### config.mk
export PLATFORM = ihp-sg13g2
export DESIGN_NAME = cdr_acq_ctrl
export DESIGN_NICKNAME = d
export VERILOG_FILES = /design/src/rtl/cdr_ctrl_pkg.sv /design/src/rtl/cdr_win_err_acc.sv /design/src/rtl/cdr_acq_ctrl.sv
export SDC_FILE = /design/constraint.sdc
export NUM_CORES = 1
export LEC_CHECK = 0
export ABC_AREA = 1
export BUFFER_PORTS_ARGS = -buffer_cell sg13g2_buf_2
export CORE_MARGIN = 20
export CORE_UTILIZATION = 30
export CTS_BUF_LIST = sg13g2_buf_8
export DETAILED_ROUTE_END_ITERATION = 10
export PLACE_DENSITY_LB_ADDON = 0.15
export SLEW_MARGIN = 15
export SYNTH_ARGS = -nofsm -noshare
export SYNTH_HDL_FRONTEND = slang
export SYNTH_SLANG_ARGS = --single-unit
### constraint.sdc
create_clock -name clk -period 7.1 [get_ports clk]
set_clock_uncertainty 0.15 [all_clocks]
set_input_delay 1.065 -clock clk [delete_from_list [all_inputs] [get_ports clk]]
set_output_delay 1.065 -clock clk [all_outputs]
set_load 0.03 [all_outputs]
### src/rtl/cdr_ctrl_pkg.sv
// ---------------------------------------------------------------------------
// cdr_ctrl_pkg
//   Shared definitions for the CDR acquisition/lock sequencer:
//   - cdr_state_t : controller state encoding (IDLE=0 ACQ=1 TRACK=2 LOCK=3)
//   - win_cls_t   : per-window error classification
//   - default window/threshold/run-length parameters
//   - loop-filter gain shifts for the wide (acquisition) and narrow
//     (tracking) gears, plus helpers that map a state to its gains
// ---------------------------------------------------------------------------
package cdr_ctrl_pkg;

  typedef enum logic [1:0] {
    ST_IDLE  = 2'd0,
    ST_ACQ   = 2'd1,
    ST_TRACK = 2'd2,
    ST_LOCK  = 2'd3
  } cdr_state_t;

  typedef enum logic [1:0] {
    CLS_NEUTRAL = 2'd0,
    CLS_GOOD    = 2'd1,
    CLS_BAD     = 2'd2
  } win_cls_t;

  // Default parameter values
  localparam int WIN_LOG2_DEF   = 4;
  localparam int ERR_W_DEF      = 16;
  localparam int LOCK_THR_DEF   = 256;
  localparam int UNLOCK_THR_DEF = 1024;
  localparam int GEAR_WINS_DEF  = 4;
  localparam int LOCK_WINS_DEF  = 8;
  localparam int LOSS_WINS_DEF  = 2;
  localparam int ACQ_TMO_DEF    = 64;

  // Run counters saturate; 8 bits comfortably covers every run threshold.
  localparam int RUN_W = 8;

  // Loop-filter shifts: larger shift = smaller gain.
  localparam logic [3:0] KP_ACQ = 4'd4;
  localparam logic [4:0] KI_ACQ = 5'd10;
  localparam logic [3:0] KP_TRK = 4'd6;
  localparam logic [4:0] KI_TRK = 5'd12;

  // IDLE and ACQ use the wide gear, TRACK and LOCK the narrow one.
  function automatic logic [3:0] kp_for(input cdr_state_t s);
    return ((s == ST_TRACK) || (s == ST_LOCK)) ? KP_TRK : KP_ACQ;
  endfunction

  function automatic logic [4:0] ki_for(input cdr_state_t s);
    return ((s == ST_TRACK) || (s == ST_LOCK)) ? KI_TRK : KI_ACQ;
  endfunction

endpackage

### src/rtl/cdr_win_err_acc.sv
// ---------------------------------------------------------------------------
// cdr_win_err_acc
//   Windowed |f_n| accumulator. Adds |f_n| on every sample_en strobe and,
//   after 2^WIN_LOG2 strobes, publishes the window total on win_sum with a
//   one-cycle win_done pulse. The final strobe's sample is part of the total;
//   the accumulator restarts from 0 (or from a strobe arriving in the
//   win_done cycle).
//
// Ports
//   clk, rst   : clock, asynchronous active-high reset
//   clr        : synchronous clear of the partial window (win_sum is kept)
//   sample_en  : one-cycle sample strobe
//   f_n        : signed phase error, valid with sample_en
//   win_done   : one-cycle pulse, the cycle after a window's last strobe
//   win_sum    : last completed window total, unsigned
// ---------------------------------------------------------------------------
module cdr_win_err_acc
  import cdr_ctrl_pkg::*;
#(
  parameter int WIN_LOG2 = WIN_LOG2_DEF,
  parameter int ERR_W    = ERR_W_DEF
) (
  input  logic                      clk,
  input  logic                      rst,
  input  logic                      clr,
  input  logic                      sample_en,
  input  logic signed [ERR_W-1:0]   f_n,
  output logic                      win_done,
  output logic [ERR_W+WIN_LOG2-1:0] win_sum
);

  localparam int ACC_W = ERR_W + WIN_LOG2;

  logic [ACC_W-1:0]    acc_q;
  logic [WIN_LOG2-1:0] cnt_q;
  logic [ERR_W-1:0]    f_abs;
  logic [ACC_W-1:0]    acc_add;

  // Two's-complement negate as unsigned: the most negative code maps to
  // 2^(ERR_W-1), which still fits in ERR_W unsigned bits.
  assign f_abs   = f_n[ERR_W-1] ? (~f_n + ERR_W'(1)) : f_n;
  // ACC_W = ERR_W + WIN_LOG2, so 2^WIN_LOG2 maximal samples cannot overflow.
  assign acc_add = acc_q + ACC_W'(f_abs);

  always_ff @(posedge clk or posedge rst) begin
    if (rst) begin
      acc_q    <= '0;
      cnt_q    <= '0;
      win_done <= 1'b0;
      win_sum  <= '0;
    end else if (clr) begin
      acc_q    <= '0;
      cnt_q    <= '0;
      win_done <= 1'b0;
    end else begin
      win_done <= 1'b0;
      if (sample_en) begin
        if (&cnt_q) begin
          win_sum  <= acc_add;
          win_done <= 1'b1;
          acc_q    <= '0;
          cnt_q    <= '0;
        end else begin
          acc_q <= acc_add;
          cnt_q <= cnt_q + WIN_LOG2'(1);
        end
      end
    end
  end

endmodule

### src/rtl/cdr_acq_ctrl.sv
// ---------------------------------------------------------------------------
// cdr_acq_ctrl
//   Acquisition/lock sequencer for the CDR loop. Classifies each completed
//   error window as good/bad/neutral, tracks run lengths and the acquisition
//   timeout, and sequences IDLE -> ACQ -> TRACK -> LOCK, gear-shifting the
//   PI loop-filter gains and issuing loop-filter clears.
//
//   All outputs are registered; state and gains change on the cycle after
//   win_done, so gains are constant within a window.
//
// Ports
//   clk, rst   : clock, asynchronous active-high reset
//   en         : controller enable; low forces IDLE and clears everything
//   sample_en  : recovered-timing strobe (1 clk)
//   f_n        : signed MMPD phase error, valid on sample_en
//   kp_shift   : proportional shift to loop filter
//   ki_shift   : integral shift to loop filter
//   lf_clr     : loop-filter clear (level in IDLE, 1-cycle pulse on restart)
//   locked     : high only in LOCK
//   state      : IDLE=0 ACQ=1 TRACK=2 LOCK=3
//   win_sum    : last completed window sum of |f_n|
// ---------------------------------------------------------------------------
module cdr_acq_ctrl
  import cdr_ctrl_pkg::*;
#(
  parameter int WIN_LOG2   = WIN_LOG2_DEF,
  parameter int ERR_W      = ERR_W_DEF,
  parameter int LOCK_THR   = LOCK_THR_DEF,
  parameter int UNLOCK_THR = UNLOCK_THR_DEF,
  parameter int GEAR_WINS  = GEAR_WINS_DEF,
  parameter int LOCK_WINS  = LOCK_WINS_DEF,
  parameter int LOSS_WINS  = LOSS_WINS_DEF,
  parameter int ACQ_TMO    = ACQ_TMO_DEF
) (
  input  logic                      clk,
  input  logic                      rst,
  input  logic                      en,
  input  logic                      sample_en,
  input  logic signed [ERR_W-1:0]   f_n,
  output logic [3:0]                kp_shift,
  output logic [4:0]                ki_shift,
  output logic                      lf_clr,
  output logic                      locked,
  output logic [1:0]                state,
  output logic [ERR_W+WIN_LOG2-1:0] win_sum
);

  localparam int ACC_W = ERR_W + WIN_LOG2;
  localparam int TMO_W = $clog2(ACQ_TMO + 1);

  localparam logic [ACC_W-1:0] LOCK_THR_V   = ACC_W'(LOCK_THR);
  localparam logic [ACC_W-1:0] UNLOCK_THR_V = ACC_W'(UNLOCK_THR);
  localparam logic [RUN_W-1:0] GEAR_V       = RUN_W'(GEAR_WINS);
  localparam logic [RUN_W-1:0] LOCK_V       = RUN_W'(LOCK_WINS);
  localparam logic [RUN_W-1:0] LOSS_V       = RUN_W'(LOSS_WINS);
  localparam logic [TMO_W-1:0] TMO_V        = TMO_W'(ACQ_TMO);

  cdr_state_t       state_q, state_nxt;
  logic [RUN_W-1:0] good_q, good_nxt, good_inc;
  logic [RUN_W-1:0] bad_q, bad_nxt, bad_inc;
  logic [TMO_W-1:0] tmo_q, tmo_nxt;
  logic             clr_pulse;
  win_cls_t         cls;

  logic             win_done;
  logic [ACC_W-1:0] win_sum_w;

  // Dropping en discards the partial window; strobes while disabled are ignored.
  cdr_win_err_acc #(
    .WIN_LOG2 (WIN_LOG2),
    .ERR_W    (ERR_W)
  ) u_acc (
    .clk       (clk),
    .rst       (rst),
    .clr       (~en),
    .sample_en (sample_en),
    .f_n       (f_n),
    .win_done  (win_done),
    .win_sum   (win_sum_w)
  );

  assign win_sum = win_sum_w;
  assign state   = state_q;

  // Saturating run increments (good runs keep growing while in LOCK).
  assign good_inc = (&good_q) ? good_q : good_q + RUN_W'(1);
  assign bad_inc  = (&bad_q)  ? bad_q  : bad_q  + RUN_W'(1);

  always_comb begin
    cls = CLS_NEUTRAL;
    if (win_sum_w < LOCK_THR_V) begin
      cls = CLS_GOOD;
    end else if (win_sum_w >= UNLOCK_THR_V) begin
      cls = CLS_BAD;
    end
  end

  // Next state, run/timeout counters and restart-clear pulse.
  // en=0 has priority over anything a coincident win_done would do.
  always_comb begin
    state_nxt = state_q;
    good_nxt  = good_q;
    bad_nxt   = bad_q;
    tmo_nxt   = tmo_q;
    clr_pulse = 1'b0;

    if (!en) begin
      state_nxt = ST_IDLE;
      good_nxt  = '0;
      bad_nxt   = '0;
      tmo_nxt   = '0;
    end else if (state_q == ST_IDLE) begin
      state_nxt = ST_ACQ;
      good_nxt  = '0;
      bad_nxt   = '0;
      tmo_nxt   = '0;
    end else if (win_done) begin
      unique case (cls)
        CLS_GOOD: begin
          good_nxt = good_inc;
          bad_nxt  = '0;
        end
        CLS_BAD: begin
          bad_nxt  = bad_inc;
          good_nxt = '0;
        end
        default: begin
          good_nxt = '0;
          bad_nxt  = '0;
        end
      endcase

      unique case (state_q)
        ST_ACQ: begin
          tmo_nxt = tmo_q + TMO_W'(1);
          // Gear-shift wins over a timeout in the same window.
          if (good_nxt == GEAR_V) begin
            state_nxt = ST_TRACK;
          end else if (tmo_nxt == TMO_V) begin
            clr_pulse = 1'b1;
            good_nxt  = '0;
            bad_nxt   = '0;
            tmo_nxt   = '0;
          end
        end
        ST_TRACK: begin
          if (good_nxt == LOCK_V) begin
            state_nxt = ST_LOCK;
          end else if (bad_nxt == LOSS_V) begin
            state_nxt = ST_ACQ;
          end
        end
        ST_LOCK: begin
          if (bad_nxt == LOSS_V) begin
            state_nxt = ST_ACQ;
            clr_pulse = 1'b1;
          end
        end
        default: ;
      endcase

      // Every state change starts fresh runs and a fresh timeout.
      if (state_nxt != state_q) begin
        good_nxt = '0;
        bad_nxt  = '0;
        tmo_nxt  = '0;
      end
    end
  end

  always_ff @(posedge clk or posedge rst) begin
    if (rst) begin
      state_q  <= ST_IDLE;
      good_q   <= '0;
      bad_q    <= '0;
      tmo_q    <= '0;
      kp_shift <= KP_ACQ;
      ki_shift <= KI_ACQ;
      lf_clr   <= 1'b1;
      locked   <= 1'b0;
    end else begin
      state_q  <= state_nxt;
      good_q   <= good_nxt;
      bad_q    <= bad_nxt;
      tmo_q    <= tmo_nxt;
      kp_shift <= kp_for(state_nxt);
      ki_shift <= ki_for(state_nxt);
      lf_clr   <= (state_nxt == ST_IDLE) | clr_pulse;
      locked   <= (state_nxt == ST_LOCK);
    end
  end

endmodule

==> impl_metrics.json, run 1 <==
{
  "leakagePower_nw": 1080,
  "postCtsSetupBuffers": 0,
  "die-width_um": 202,
  "r2r_end": "tmo_q[3]$_DFFE_PP0P_",
  "grtUsageTotal": 0.0499,
  "status": "complete, but fails checks",
  "wl_per_cell_um": 22.6,
  "core-area_um2": 25700,
  "crit_type": "in2reg",
  "grt_antenna_before_repair": 0,
  "crit_required_ns": 7.05,
  "startpoint": "f_n[0]",
  "r2r_setup_slack_ns": 4.58,
  "power_mw": 1.03,
  "r2r-start": "u_acc.win_sum[18]$_DFFE_PP0P_",
  "hold_viol": 0,
  "utilization": 0.341,
  "post_drt_via_cell_ratio": 5.57,
  "violations": "max-fanout violations",
  "grt_max_degree": 17,
  "io_buffer_count": 46,
  "startpoint_type": "primary input",
  "clock_latency_ns": 0.23,
  "die_h_um": 202,
  "hold_path_class": "reg2reg",
  "first_pass_iters": 4,
  "num_rows": 42,
  "globalRouteOverflowTotal": 0,
  "start_util": 0.308,
  "setup_violations": 0,
  "synth_top_area_frac": 0.452,
  "totalWireLength_um": 14600,
  "dpl_cell_area_um2": 8320,
  "tns_ns": 0,
  "end_kind": "register",
  "num-nets-final": 660,
  "synth_area_leaders": "dfrbpq_1 (45%), nand2_1 (10%), o21ai_1 (5.7%)",
  "die_area_um2": 40900,
  "cts.clk_slew.worst_paths_ns": 0.03,
  "ant_nets": 0,
  "maxSlewViolCount": 0,
  "cts.repair.resized": 0,
  "worst_slew_pin_slew_ns": 0.315,
  "synth-seq-area-share": 0.452,
  "num_antenna_cells": 0,
  "stdcell_count": 645,
  "synth-seq-cells": 73,
  "hold_start": "u_acc.acc_q[15]$_DFFE_PP0P_",
  "r2r_cells": 16,
  "taps": 0,
  "area_growth_pct": 10.9,
  "htreeDepth": 4,
  "fanout_violations": 1,
  "numCtsBuffers": 17,
  "cts.hold.buffers_added": 0,
  "relSlewSlack": 0.874,
  "drc": 0,
  "vias": 3594,
  "clk_path_buf_depth": 2,
  "drtIter0Drc": 97,
  "ys_warn_count": 1,
  "layout_commonest_cell": "nand2_1",
  "clock-sinks": 73,
  "design_area_um2": 8760,
  "most-common-layout-cells": "nand2_1 (109), inv_1 (88), dfrbpq_1 (73)",
  "netlist_instances": 570,
  "max_freq_mhz": 311,
  "synth_area_um2": 7900,
  "cts_root_buffer": "buf_8",
  "critical_path.max_fanout": 4,
  "placed_cells": 621,
  "vdd_drop_max_mv": 2.37,
  "grt_pass1_vias": 3761,
  "ys.flop_type": "dfrbpq_1",
  "place_hpwl_um": 11600,
  "rsz0062_at_grt": "false",
  "arrival_ns": 3.16,
  "ys_types": 36,
  "cts_tree": "done",
  "synth_area_per_cell_um2": 13.9,
  "ios": 53,
  "powerDensity_nw_per_um2": 118,
  "fin_crit_sh": 0.453,
  "finalCriticalPeriod_ns": 3.22,
  "grt_pass1_wl_um": 23600,
  "crit_path_end": "u_acc.acc_q[18]$_DFFE_PP0P_",
  "synth_area_leader_cell": "dfrbpq_1",
  "drive_above_1_share": 0.140,
  "globalplace.congestion": 0.521,
  "maxCapViolCount": 0,
  "fillers": 1739
}
-- through the flow --
step	worst slack, ns	hold slack [ns]
floorplan	4.05	0.114
global placement	3.66	0.129
detailed placement	3.65	0.135
CTS	3.89	0.145
global route	3.71	0.162
finish	3.88	0.142
-- logic make-up after synthesis --
| logic type | share of synthesized area |
|---|---|
| and+or+nand+nor | 0.273 |
| buffers and inverters | 0.0803 |
| AOI/OAI and AO/OA | 0.0978 |
| DFF | 0.452 |
| xor gates and xnor gates | 0.0735 |
| muxes | 0.0207 |
| other | 0.00184 |
-- worst min-delay path by stage --
stage | end | slack [ns] | cells past startpoint
2_1_floorplan | tmo_q[1]$_DFFE_PP0P_ | 0.11 | 2
6_report | u_acc.acc_q[15]$_DFFE_PP0P_ | 0.14 | 2
3_3_place_gp | tmo_q[1]$_DFFE_PP0P_ | 0.13 | 2
3_5_place_dp | u_acc.acc_q[15]$_DFFE_PP0P_ | 0.13 | 2
5_1_grt | tmo_q[1]$_DFFE_PP0P_ | 0.16 | 2
4_1_cts | u_acc.acc_q[15]$_DFFE_PP0P_ | 0.15 | 2
-- Yosys cell counts (2+ instances only) --
master / instances
nand2_1: 109
inv_1: 81
dfrbpq_1: 73
nor2_1: 59
o21ai_1: 50
a21oi_1: 28
xnor2_1: 26
buf_1: 18
nand3_1: 17
nor2b_1: 14
xor2_1: 14
nand2b_1: 13
nor3_1: 12
mux2_1: 9
nand2_2: 9
nor2_2: 7
nand2b_2: 4
nand4_1: 4
a21o_1: 2
buf_8: 2
nand3b_1: 2
nor3_2: 2
nor4_1: 2
-- flip-flops by register name (all words and copies together) (netlist names) --
register        count
u_acc.cnt_q         4
locked              1
ki_shift            1
tmo_q               7
u_acc.win_sum      20
bad_q               8
u_acc.win_done      1
state               2
lf_clr              1
good_q              8
u_acc.acc_q        20
-- per-layer routing --
layer | track usage | routed length, um
Metal5 | 0 | 0
Metal4 | 0 | 41
Metal3 | 0.0815 | 6420
Metal2 | 0.122 | 8140
-- worst max-delay path, stage by stage --
cell and delay [ns]:
buf_2 0.08, nor2_2 0.07, nand2_2 0.06, or2_2 0.14, nor2_2 0.07, nand2b_2 0.06
nor2_2 0.08, nand2b_2 0.06, or2_1 0.11, nand2b_2 0.12, nor2_2 0.08, nand3_1 0.12
nand2b_2 0.15, nand2_2 0.03, xnor2_1 0.12, xnor2_1 0.19, nor2_2 0.06, nand2_2 0.04
nand3_1 0.13, nand2_2 0.08, nor2b_2 0.04, xnor2_1 0.11, o21ai_1 0.10
-- cell type report --
cell class	instances	area (um^2)	area share
repair buffers	68	577	0.0659
clock buffers	17	401	0.0458
inverters	82	448	0.0511
clock inverters	7	38.1	0.00435
tie cells	6	43.5	0.00497
flip-flops and latches	73	3580	0.408
multi-input cells	392	3680	0.420
-- where the power goes --
group	internal, mW	switching, mW
logic	0.0503	0.0854
clock network	0.177	0.114
registers	0.591	0.0110
(Power assumes the default switching activity.)
==> run 2: changes to the inputs <==
==> constraint.sdc (replaced) <==
create_clock -name clk -period 3.3 [get_ports clk]
set_clock_uncertainty 0.15 [all_clocks]
set_input_delay 0.495 -clock clk [delete_from_list [all_inputs] [get_ports clk]]
set_output_delay 0.495 -clock clk [all_outputs]
set_load 0.03 [all_outputs]
==> run 2 against run 1 <==
Against the previous run:
- the flow still finishes with violations (max-fanout violations)
- total power grew 120%
- combinational power grew 120%
- critical path depth is the same
- design area is the same
- routed wire length shrank 0.42%
- worst hold slack lost 0.0088 ns
- core utilization is the same
- global-route usage grew 0.054 points
- clock-buffer cell count is the same
- flip-flop and latch count is the same
- via count shrank 0.39%
- first-iteration DRC count grew 19%
- largest power group unchanged
==> impl_metrics.json, run 2 (synthesis results as in run 1) <==
{
  "cts.clk_slew.worst_paths_ns": 0.03,
  "place_hpwl_um": 11700,
  "layout_commonest_cell": "nand2_1",
  "dpl_worst_slack_ns": 0.425,
  "vias": 3580,
  "cts.hold.buffers_added": 0,
  "totalWireLength_um": 14500,
  "taps": 0,
  "grtUsageTotal": 0.0504,
  "fillers": 1739,
  "wl_per_cell_um": 22.5,
  "end_kind": "register",
  "design_area_um2": 8760,
  "path_cells": "buf_2 -> nor2_2 -> nand2_2 -> or2_2 -> nor2_2 -> nand2b_2 -> nor2_2 -> nand2b_2 -> or2_1 -> nand2b_2 -> nor2_2 -> nand3_1 -> nand2b_2 -> nand2_2 -> xnor2_1 -> xnor2_1 -> nor2_2 -> nand2_2 -> nand3_1 -> nand2_2 -> nor2b_2 -> xnor2_1 -> o21ai_1",
  "metal2_length_um": 8060,
  "setup_violations": 0,
  "hold_path_class": "reg2reg",
  "max_freq_mhz": 378,
  "die-width_um": 202,
  "crit_path_frequent_cell": "nor2_2",
  "maxCapViolCount": 0,
  "grt_pass1_vias": 3844,
  "drtIter0Drc": 115,
  "status": "complete, but fails checks",
  "clock-sinks": 73,
  "crit_required_ns": 3.25,
  "startpoint_type": "primary input",
  "core-area_um2": 25700,
  "ant_nets": 0,
  "powerDensity_nw_per_um2": 253,
  "num_antenna_cells": 0,
  "num-nets-final": 660,
  "utilization": 0.341,
  "most-common-layout-cells": "nand2_1 (109), inv_1 (88), dfrbpq_1 (73)",
  "dr_wl_metal3_um": 6400,
  "worst_slew_pin_slew_ns": 0.315,
  "finalCriticalPeriod_ns": 2.65,
  "htreeDepth": 4,
  "tns_ns": 0,
  "hold_viol": 0,
  "globalRouteOverflowTotal": 0,
  "cts.repair.resized": 0,
  "path_buf_inv": 1,
  "dpl_cell_area_um2": 8320,
  "io_buffer_count": 46,
  "num_rows": 42,
  "fanout_violations": 1,
  "grt_antenna_before_repair": 0,
  "cpPeakStageDelay_ns": 0.17,
  "drive_above_1_share": 0.140,
  "cp_slowest_cell": "xnor2_1",
  "top_regs": "u_acc.acc_q x20, u_acc.win_sum x20",
  "rsz0062_at_grt": "false",
  "crit_type": "in2reg",
  "die_area_um2": 40900,
  "die_h_um": 202,
  "fin_ws_ns": 0.653,
  "r2r_setup_slack_ns": 0.81,
  "drc": 0,
  "maxSlewViolCount": 0,
  "leakagePower_nw": 1080,
  "vdd_drop_max_mv": 3.24,
  "cts_root_buffer": "buf_8",
  "grt_max_degree": 17,
  "grt_pass1_wl_um": 23900,
  "post_drt_via_cell_ratio": 5.55,
  "globalplace.congestion": 0.519,
  "numCtsBuffers": 17,
  "area_growth_pct": 10.9,
  "violations": "max-fanout violations",
  "postCtsSetupBuffers": 0,
  "cts_tree": "done",
  "first_pass_iters": 4,
  "clock_latency_ns": 0.24,
  "start_util": 0.308,
  "relSlewSlack": 0.875,
  "arrival_ns": 2.60,
  "critical_path.max_fanout": 4,
  "clk_path_buf_depth": 2,
  "fin_crit_sh": 0.802,
  "route.metal4.wl_um": 73,
  "crit_family": "simple AND/OR/NAND/NOR gates",
  "ios": 53
}
run 2: cell type report:
type,count,area (um^2),share of cell area
clock inverters,7,38.1,0.00435
flip-flops and latches,73,3580,0.408
repair buffers,68,577,0.0659
clock buffers,17,401,0.0458
multi-input cells,392,3680,0.420
tie cells,6,43.5,0.00497
inverters,82,448,0.0511
run 2: routing by layer:
metal,GRT usage,vias up,share of wire
Metal1,-,1978,-
Metal2,0.125,1584,0.55
Metal3,0.0811,18,0.44
Metal4,0,0,0.0050
Metal5,0,-,0
run 2: path summary, 6_finish.rpt:
path | end | cells after the start | start
worst max-delay path | u_acc.acc_q[18]$_DFFE_PP0P_ | 23 | f_n[0]
worst min-delay path | tmo_q[1]$_DFFE_PP0P_ | 2 | tmo_q[1]$_DFFE_PP0P_
worst max register to register | tmo_q[3]$_DFFE_PP0P_ | 17 | u_acc.win_sum[12]$_DFFE_PP0P_
worst min register to register | tmo_q[1]$_DFFE_PP0P_ | 2 | tmo_q[1]$_DFFE_PP0P_
max in group asynchronous | state[0]$_DFF_PP0_ | 5 | rst
min in group asynchronous | u_acc.win_sum[8]$_DFFE_PP0P_ | 2 | rst
run 2: through the flow:
| step | total power [mW] | instances | hold WS, ns |
|---|---|---|---|
| after floorplan | 1.53 | 574 | 0.114 |
| after global placement | 1.60 | 621 | 0.127 |
| after detailed placement | 1.60 | 621 | 0.130 |
| after CTS | 2.25 | 645 | 0.138 |
| after global routing | 2.32 | 645 | 0.154 |
| final | 2.22 | 645 | 0.133 |
run 2: worst min-delay path, cell delays in order (launching register included):
cell and delay [ns]:
dfrbpq_1 0.18, a21oi_1 0.04, nor3_1 0.03
run 2: power by group:
part	switching [mW]	internal, mW
registers	0.0232	1.27
logic	0.185	0.108
clock network	0.248	0.381
==> run 3: changes to the inputs <==
--- a/config.mk
+++ b/config.mk
@@ -5,7 +5,7 @@
 export SDC_FILE = /design/constraint.sdc
 export NUM_CORES = 1
 export LEC_CHECK = 0
-export ABC_AREA = 1
+export ABC_AREA = 0
 export BUFFER_PORTS_ARGS = -buffer_cell sg13g2_buf_2
 export CORE_MARGIN = 20
 export CORE_UTILIZATION = 30
==> constraint.sdc (replaced) <==
create_clock -name clk -period 2.3 [get_ports clk]
set_clock_uncertainty 0.15 [all_clocks]
set_input_delay 0.345 -clock clk [delete_from_list [all_inputs] [get_ports clk]]
set_output_delay 0.345 -clock clk [all_outputs]
set_load 0.03 [all_outputs]
==> run 3 against run 2 <==
Against the previous run:
- the flow still finishes with violations (max-fanout violations)
- via count increased by 48%
- non-clock buffer count increased by 134
- register-to-register slack got worse by 0.67 ns
- worst setup slack got worse by 0.62 ns
- worst hold slack got worse by 0.0035 ns
- clock power increased by 42%
==> impl_metrics.json, run 3 <==
{
  "status": "complete, but fails checks",
  "violations": "max-fanout violations",
  "grtUsageTotal": 0.0560,
  "post_drt_via_cell_ratio": 5.98,
  "most-common-layout-cells": "buf_1 (132), o21ai_1 (97), nand2_1 (79)",
  "dpl_cell_area_um2": 10700,
  "clock-sinks": 73,
  "vias": 5282,
  "finalCriticalPeriod_ns": 2.27,
  "maxCapViolCount": 0,
  "die_h_um": 220,
  "start_util": 0.311,
  "clk_path_buf_depth": 2,
  "synth_area_per_cell_um2": 13.4,
  "ys_types": 35,
  "wl_per_cell_um": 22.7,
  "startpoint_type": "primary input",
  "hold_path_class": "reg2reg",
  "seqCellArea_um2": 3580,
  "grt_pass1_vias": 5289,
  "synth_compound_area_frac": 0.196,
  "grt_use_metal3": 0.0906,
  "yosys.area_share.simple": 0.264,
  "area_growth_pct": 18.1,
  "yosysMostFrequentCell": "o21ai_1",
  "grt.metal2_usage": 0.139,
  "globalRouteOverflowTotal": 0,
  "max_freq_mhz": 441,
  "first_pass_iters": 4,
  "synth_xor_area_frac": 0.0778,
  "die-width_um": 220,
  "synth-seq-area-share": 0.369,
  "crit_type": "in2reg",
  "crit_required_ns": 2.26,
  "ys_warn_count": 1,
  "tns_ns": 0,
  "metal4_usage": 0,
  "cts_tree": "done",
  "worst_slew_pin_slew_ns": 0.383,
  "synth_area_leader_cell": "dfrbpq_1",
  "ant_nets": 0,
  "ios": 53,
  "synth_mux_area_frac": 0.0112,
  "drtIter0Drc": 192,
  "end_kind": "register",
  "maxSlewViolCount": 0,
  "num-nets-final": 898,
  "utilization": 0.367,
  "synth_area_um2": 9700,
  "hold_viol": 0,
  "cts.clk_slew.worst_paths_ns": 0.03,
  "grt_antenna_before_repair": 0,
  "design_area_um2": 11500,
  "multi_input_area_um2": 5380,
  "vdd_drop_max_mv": 3.94,
  "busiest_layer": "Metal2",
  "setup_violations": 0,
  "layout_commonest_cell": "buf_1",
  "fillers": 2101,
  "numCtsBuffers": 17,
  "synth_area_leaders": "dfrbpq_1 (37%), o21ai_1 (9.1%), nand2_1 (6.0%)",
  "drive_above_1_share": 0.118,
  "num_antenna_cells": 0,
  "grt_max_degree": 17,
  "fanout_violations": 1,
  "relSlewSlack": 0.847,
  "drc": 0,
  "synth_top_area_frac": 0.369,
  "leakagePower_nw": 1270,
  "ys.flop_type": "dfrbpq_1",
  "place_hpwl_um": 16100,
  "arrival_ns": 2.23,
  "core-area_um2": 31200,
  "die_area_um2": 48300,
  "powerDensity_nw_per_um2": 292,
  "io_buffer_count": 46,
  "taps": 0,
  "clock_latency_ns": 0.23,
  "rsz0062_at_grt": "true",
  "critical_path.max_fanout": 5,
  "grt_pass1_wl_um": 32200,
  "totalWireLength_um": 20100,
  "synth-seq-cells": 73,
  "synth_commonest_cells": "o21ai_1 (97), nand2_1 (80), dfrbpq_1 (73)",
  "num_rows": 46,
  "cts_root_buffer": "buf_8",
  "netlist_instances": 725,
  "fin_crit_sh": 0.987,
  "htreeDepth": 4,
  "globalplace.congestion": 0.509,
  "synth_comb_area_leader": "simple AND/OR/NAND/NOR gates",
  "top_regs": "u_acc.acc_q x20, u_acc.win_sum x20"
}
run 3: layout make-up:
type | count | area share
clock buffer | 17 | 0.0350
clock inverter | 7 | 0.00333
inverter | 39 | 0.0187
multi-input combinational | 539 | 0.470
sequential | 73 | 0.312
tie | 6 | 0.00380
timing repair buffer | 202 | 0.157
run 3: worst paths after layout:
| check | start | to | slack, ns | cells past startpoint |
|---|---|---|---|---|
| setup / recovery | f_n[2] | u_acc.acc_q[16]$_DFFE_PP0P_ | 0.03 | 17 |
| min in group asynchronous | rst | u_acc.cnt_q[2]$_DFFE_PP0P_ | 0.28 | 2 |
| setup reg to reg | u_acc.acc_q[0]$_DFFE_PP0P_ | u_acc.acc_q[19]$_DFFE_PP0P_ | 0.14 | 16 |
| hold reg to reg | tmo_q[6]$_DFFE_PP0P_ | tmo_q[6]$_DFFE_PP0P_ | 0.13 | 1 |
| hold / removal | tmo_q[6]$_DFFE_PP0P_ | tmo_q[6]$_DFFE_PP0P_ | 0.13 | 1 |
| max in group asynchronous | rst | u_acc.win_sum[10]$_DFFE_PP0P_ | 1.17 | 4 |
run 3: what timing repair did:
action / 4_1_cts / 5_1_grt
endpoints found under the hold margin: 0 / 0
pin swaps: 0 / 32
setup endpoints to repair: 2 / 18
setup buffers: 0 / 9
gates resized for setup: 1 / 27
hold buffers: 0 / 0
run 3: logic make-up (layout without fill, tap and decap cells):
| family | after synthesis | count (layout) |
|---|---|---|
| compound gates | 191 | 191 |
| xor+xnor | 52 | 52 |
| buf+inv | 111 | 265 |
| flops | 73 | 73 |
| mux | 6 | 6 |
| other cells | 2 | 6 |
| simple gates | 290 | 290 |
run 3: worst max-delay path: stages:
cell	delay [ns]
buf_16	0.06
or4_1	0.27
buf_8	0.11
o21ai_1	0.11
buf_2	0.11
o21ai_1	0.07
o21ai_1	0.13
a221oi_1	0.08
a221oi_1	0.15
buf_2	0.12
o21ai_1	0.07
buf_2	0.09
a22oi_1	0.12
buf_8	0.12
buf_2	0.08
a21o_1	0.10
a21o_1	0.10
run 3: where the power goes:
| group | switching, mW | internal, mW |
|---|---|---|
| clock network | 0.344 | 0.546 |
| registers | 0.0520 | 1.78 |
| logic | 0.335 | 0.277 |
| total | 0.732 | 2.61 |
run 3: stage by stage:
stage          total power, mW  hold WS [ns]  instances  setup slack [ns]
2_1_floorplan             2.26         0.105        729            -0.107
3_3_place_gp              2.43         0.114        850            -0.198
3_5_place_dp              2.44         0.118        850            -0.254
4_1_cts                   3.34         0.128        874            0.0473
5_1_grt                   3.51         0.145        883           -0.0762
6_report                  3.34         0.129        883            0.0310
run 3: per-layer routing:
layer	wire length, um	up-vias
Metal5	0	-
Metal4	546	0
Metal3	8980	85
Metal2	10500	2369
Metal1	-	2828
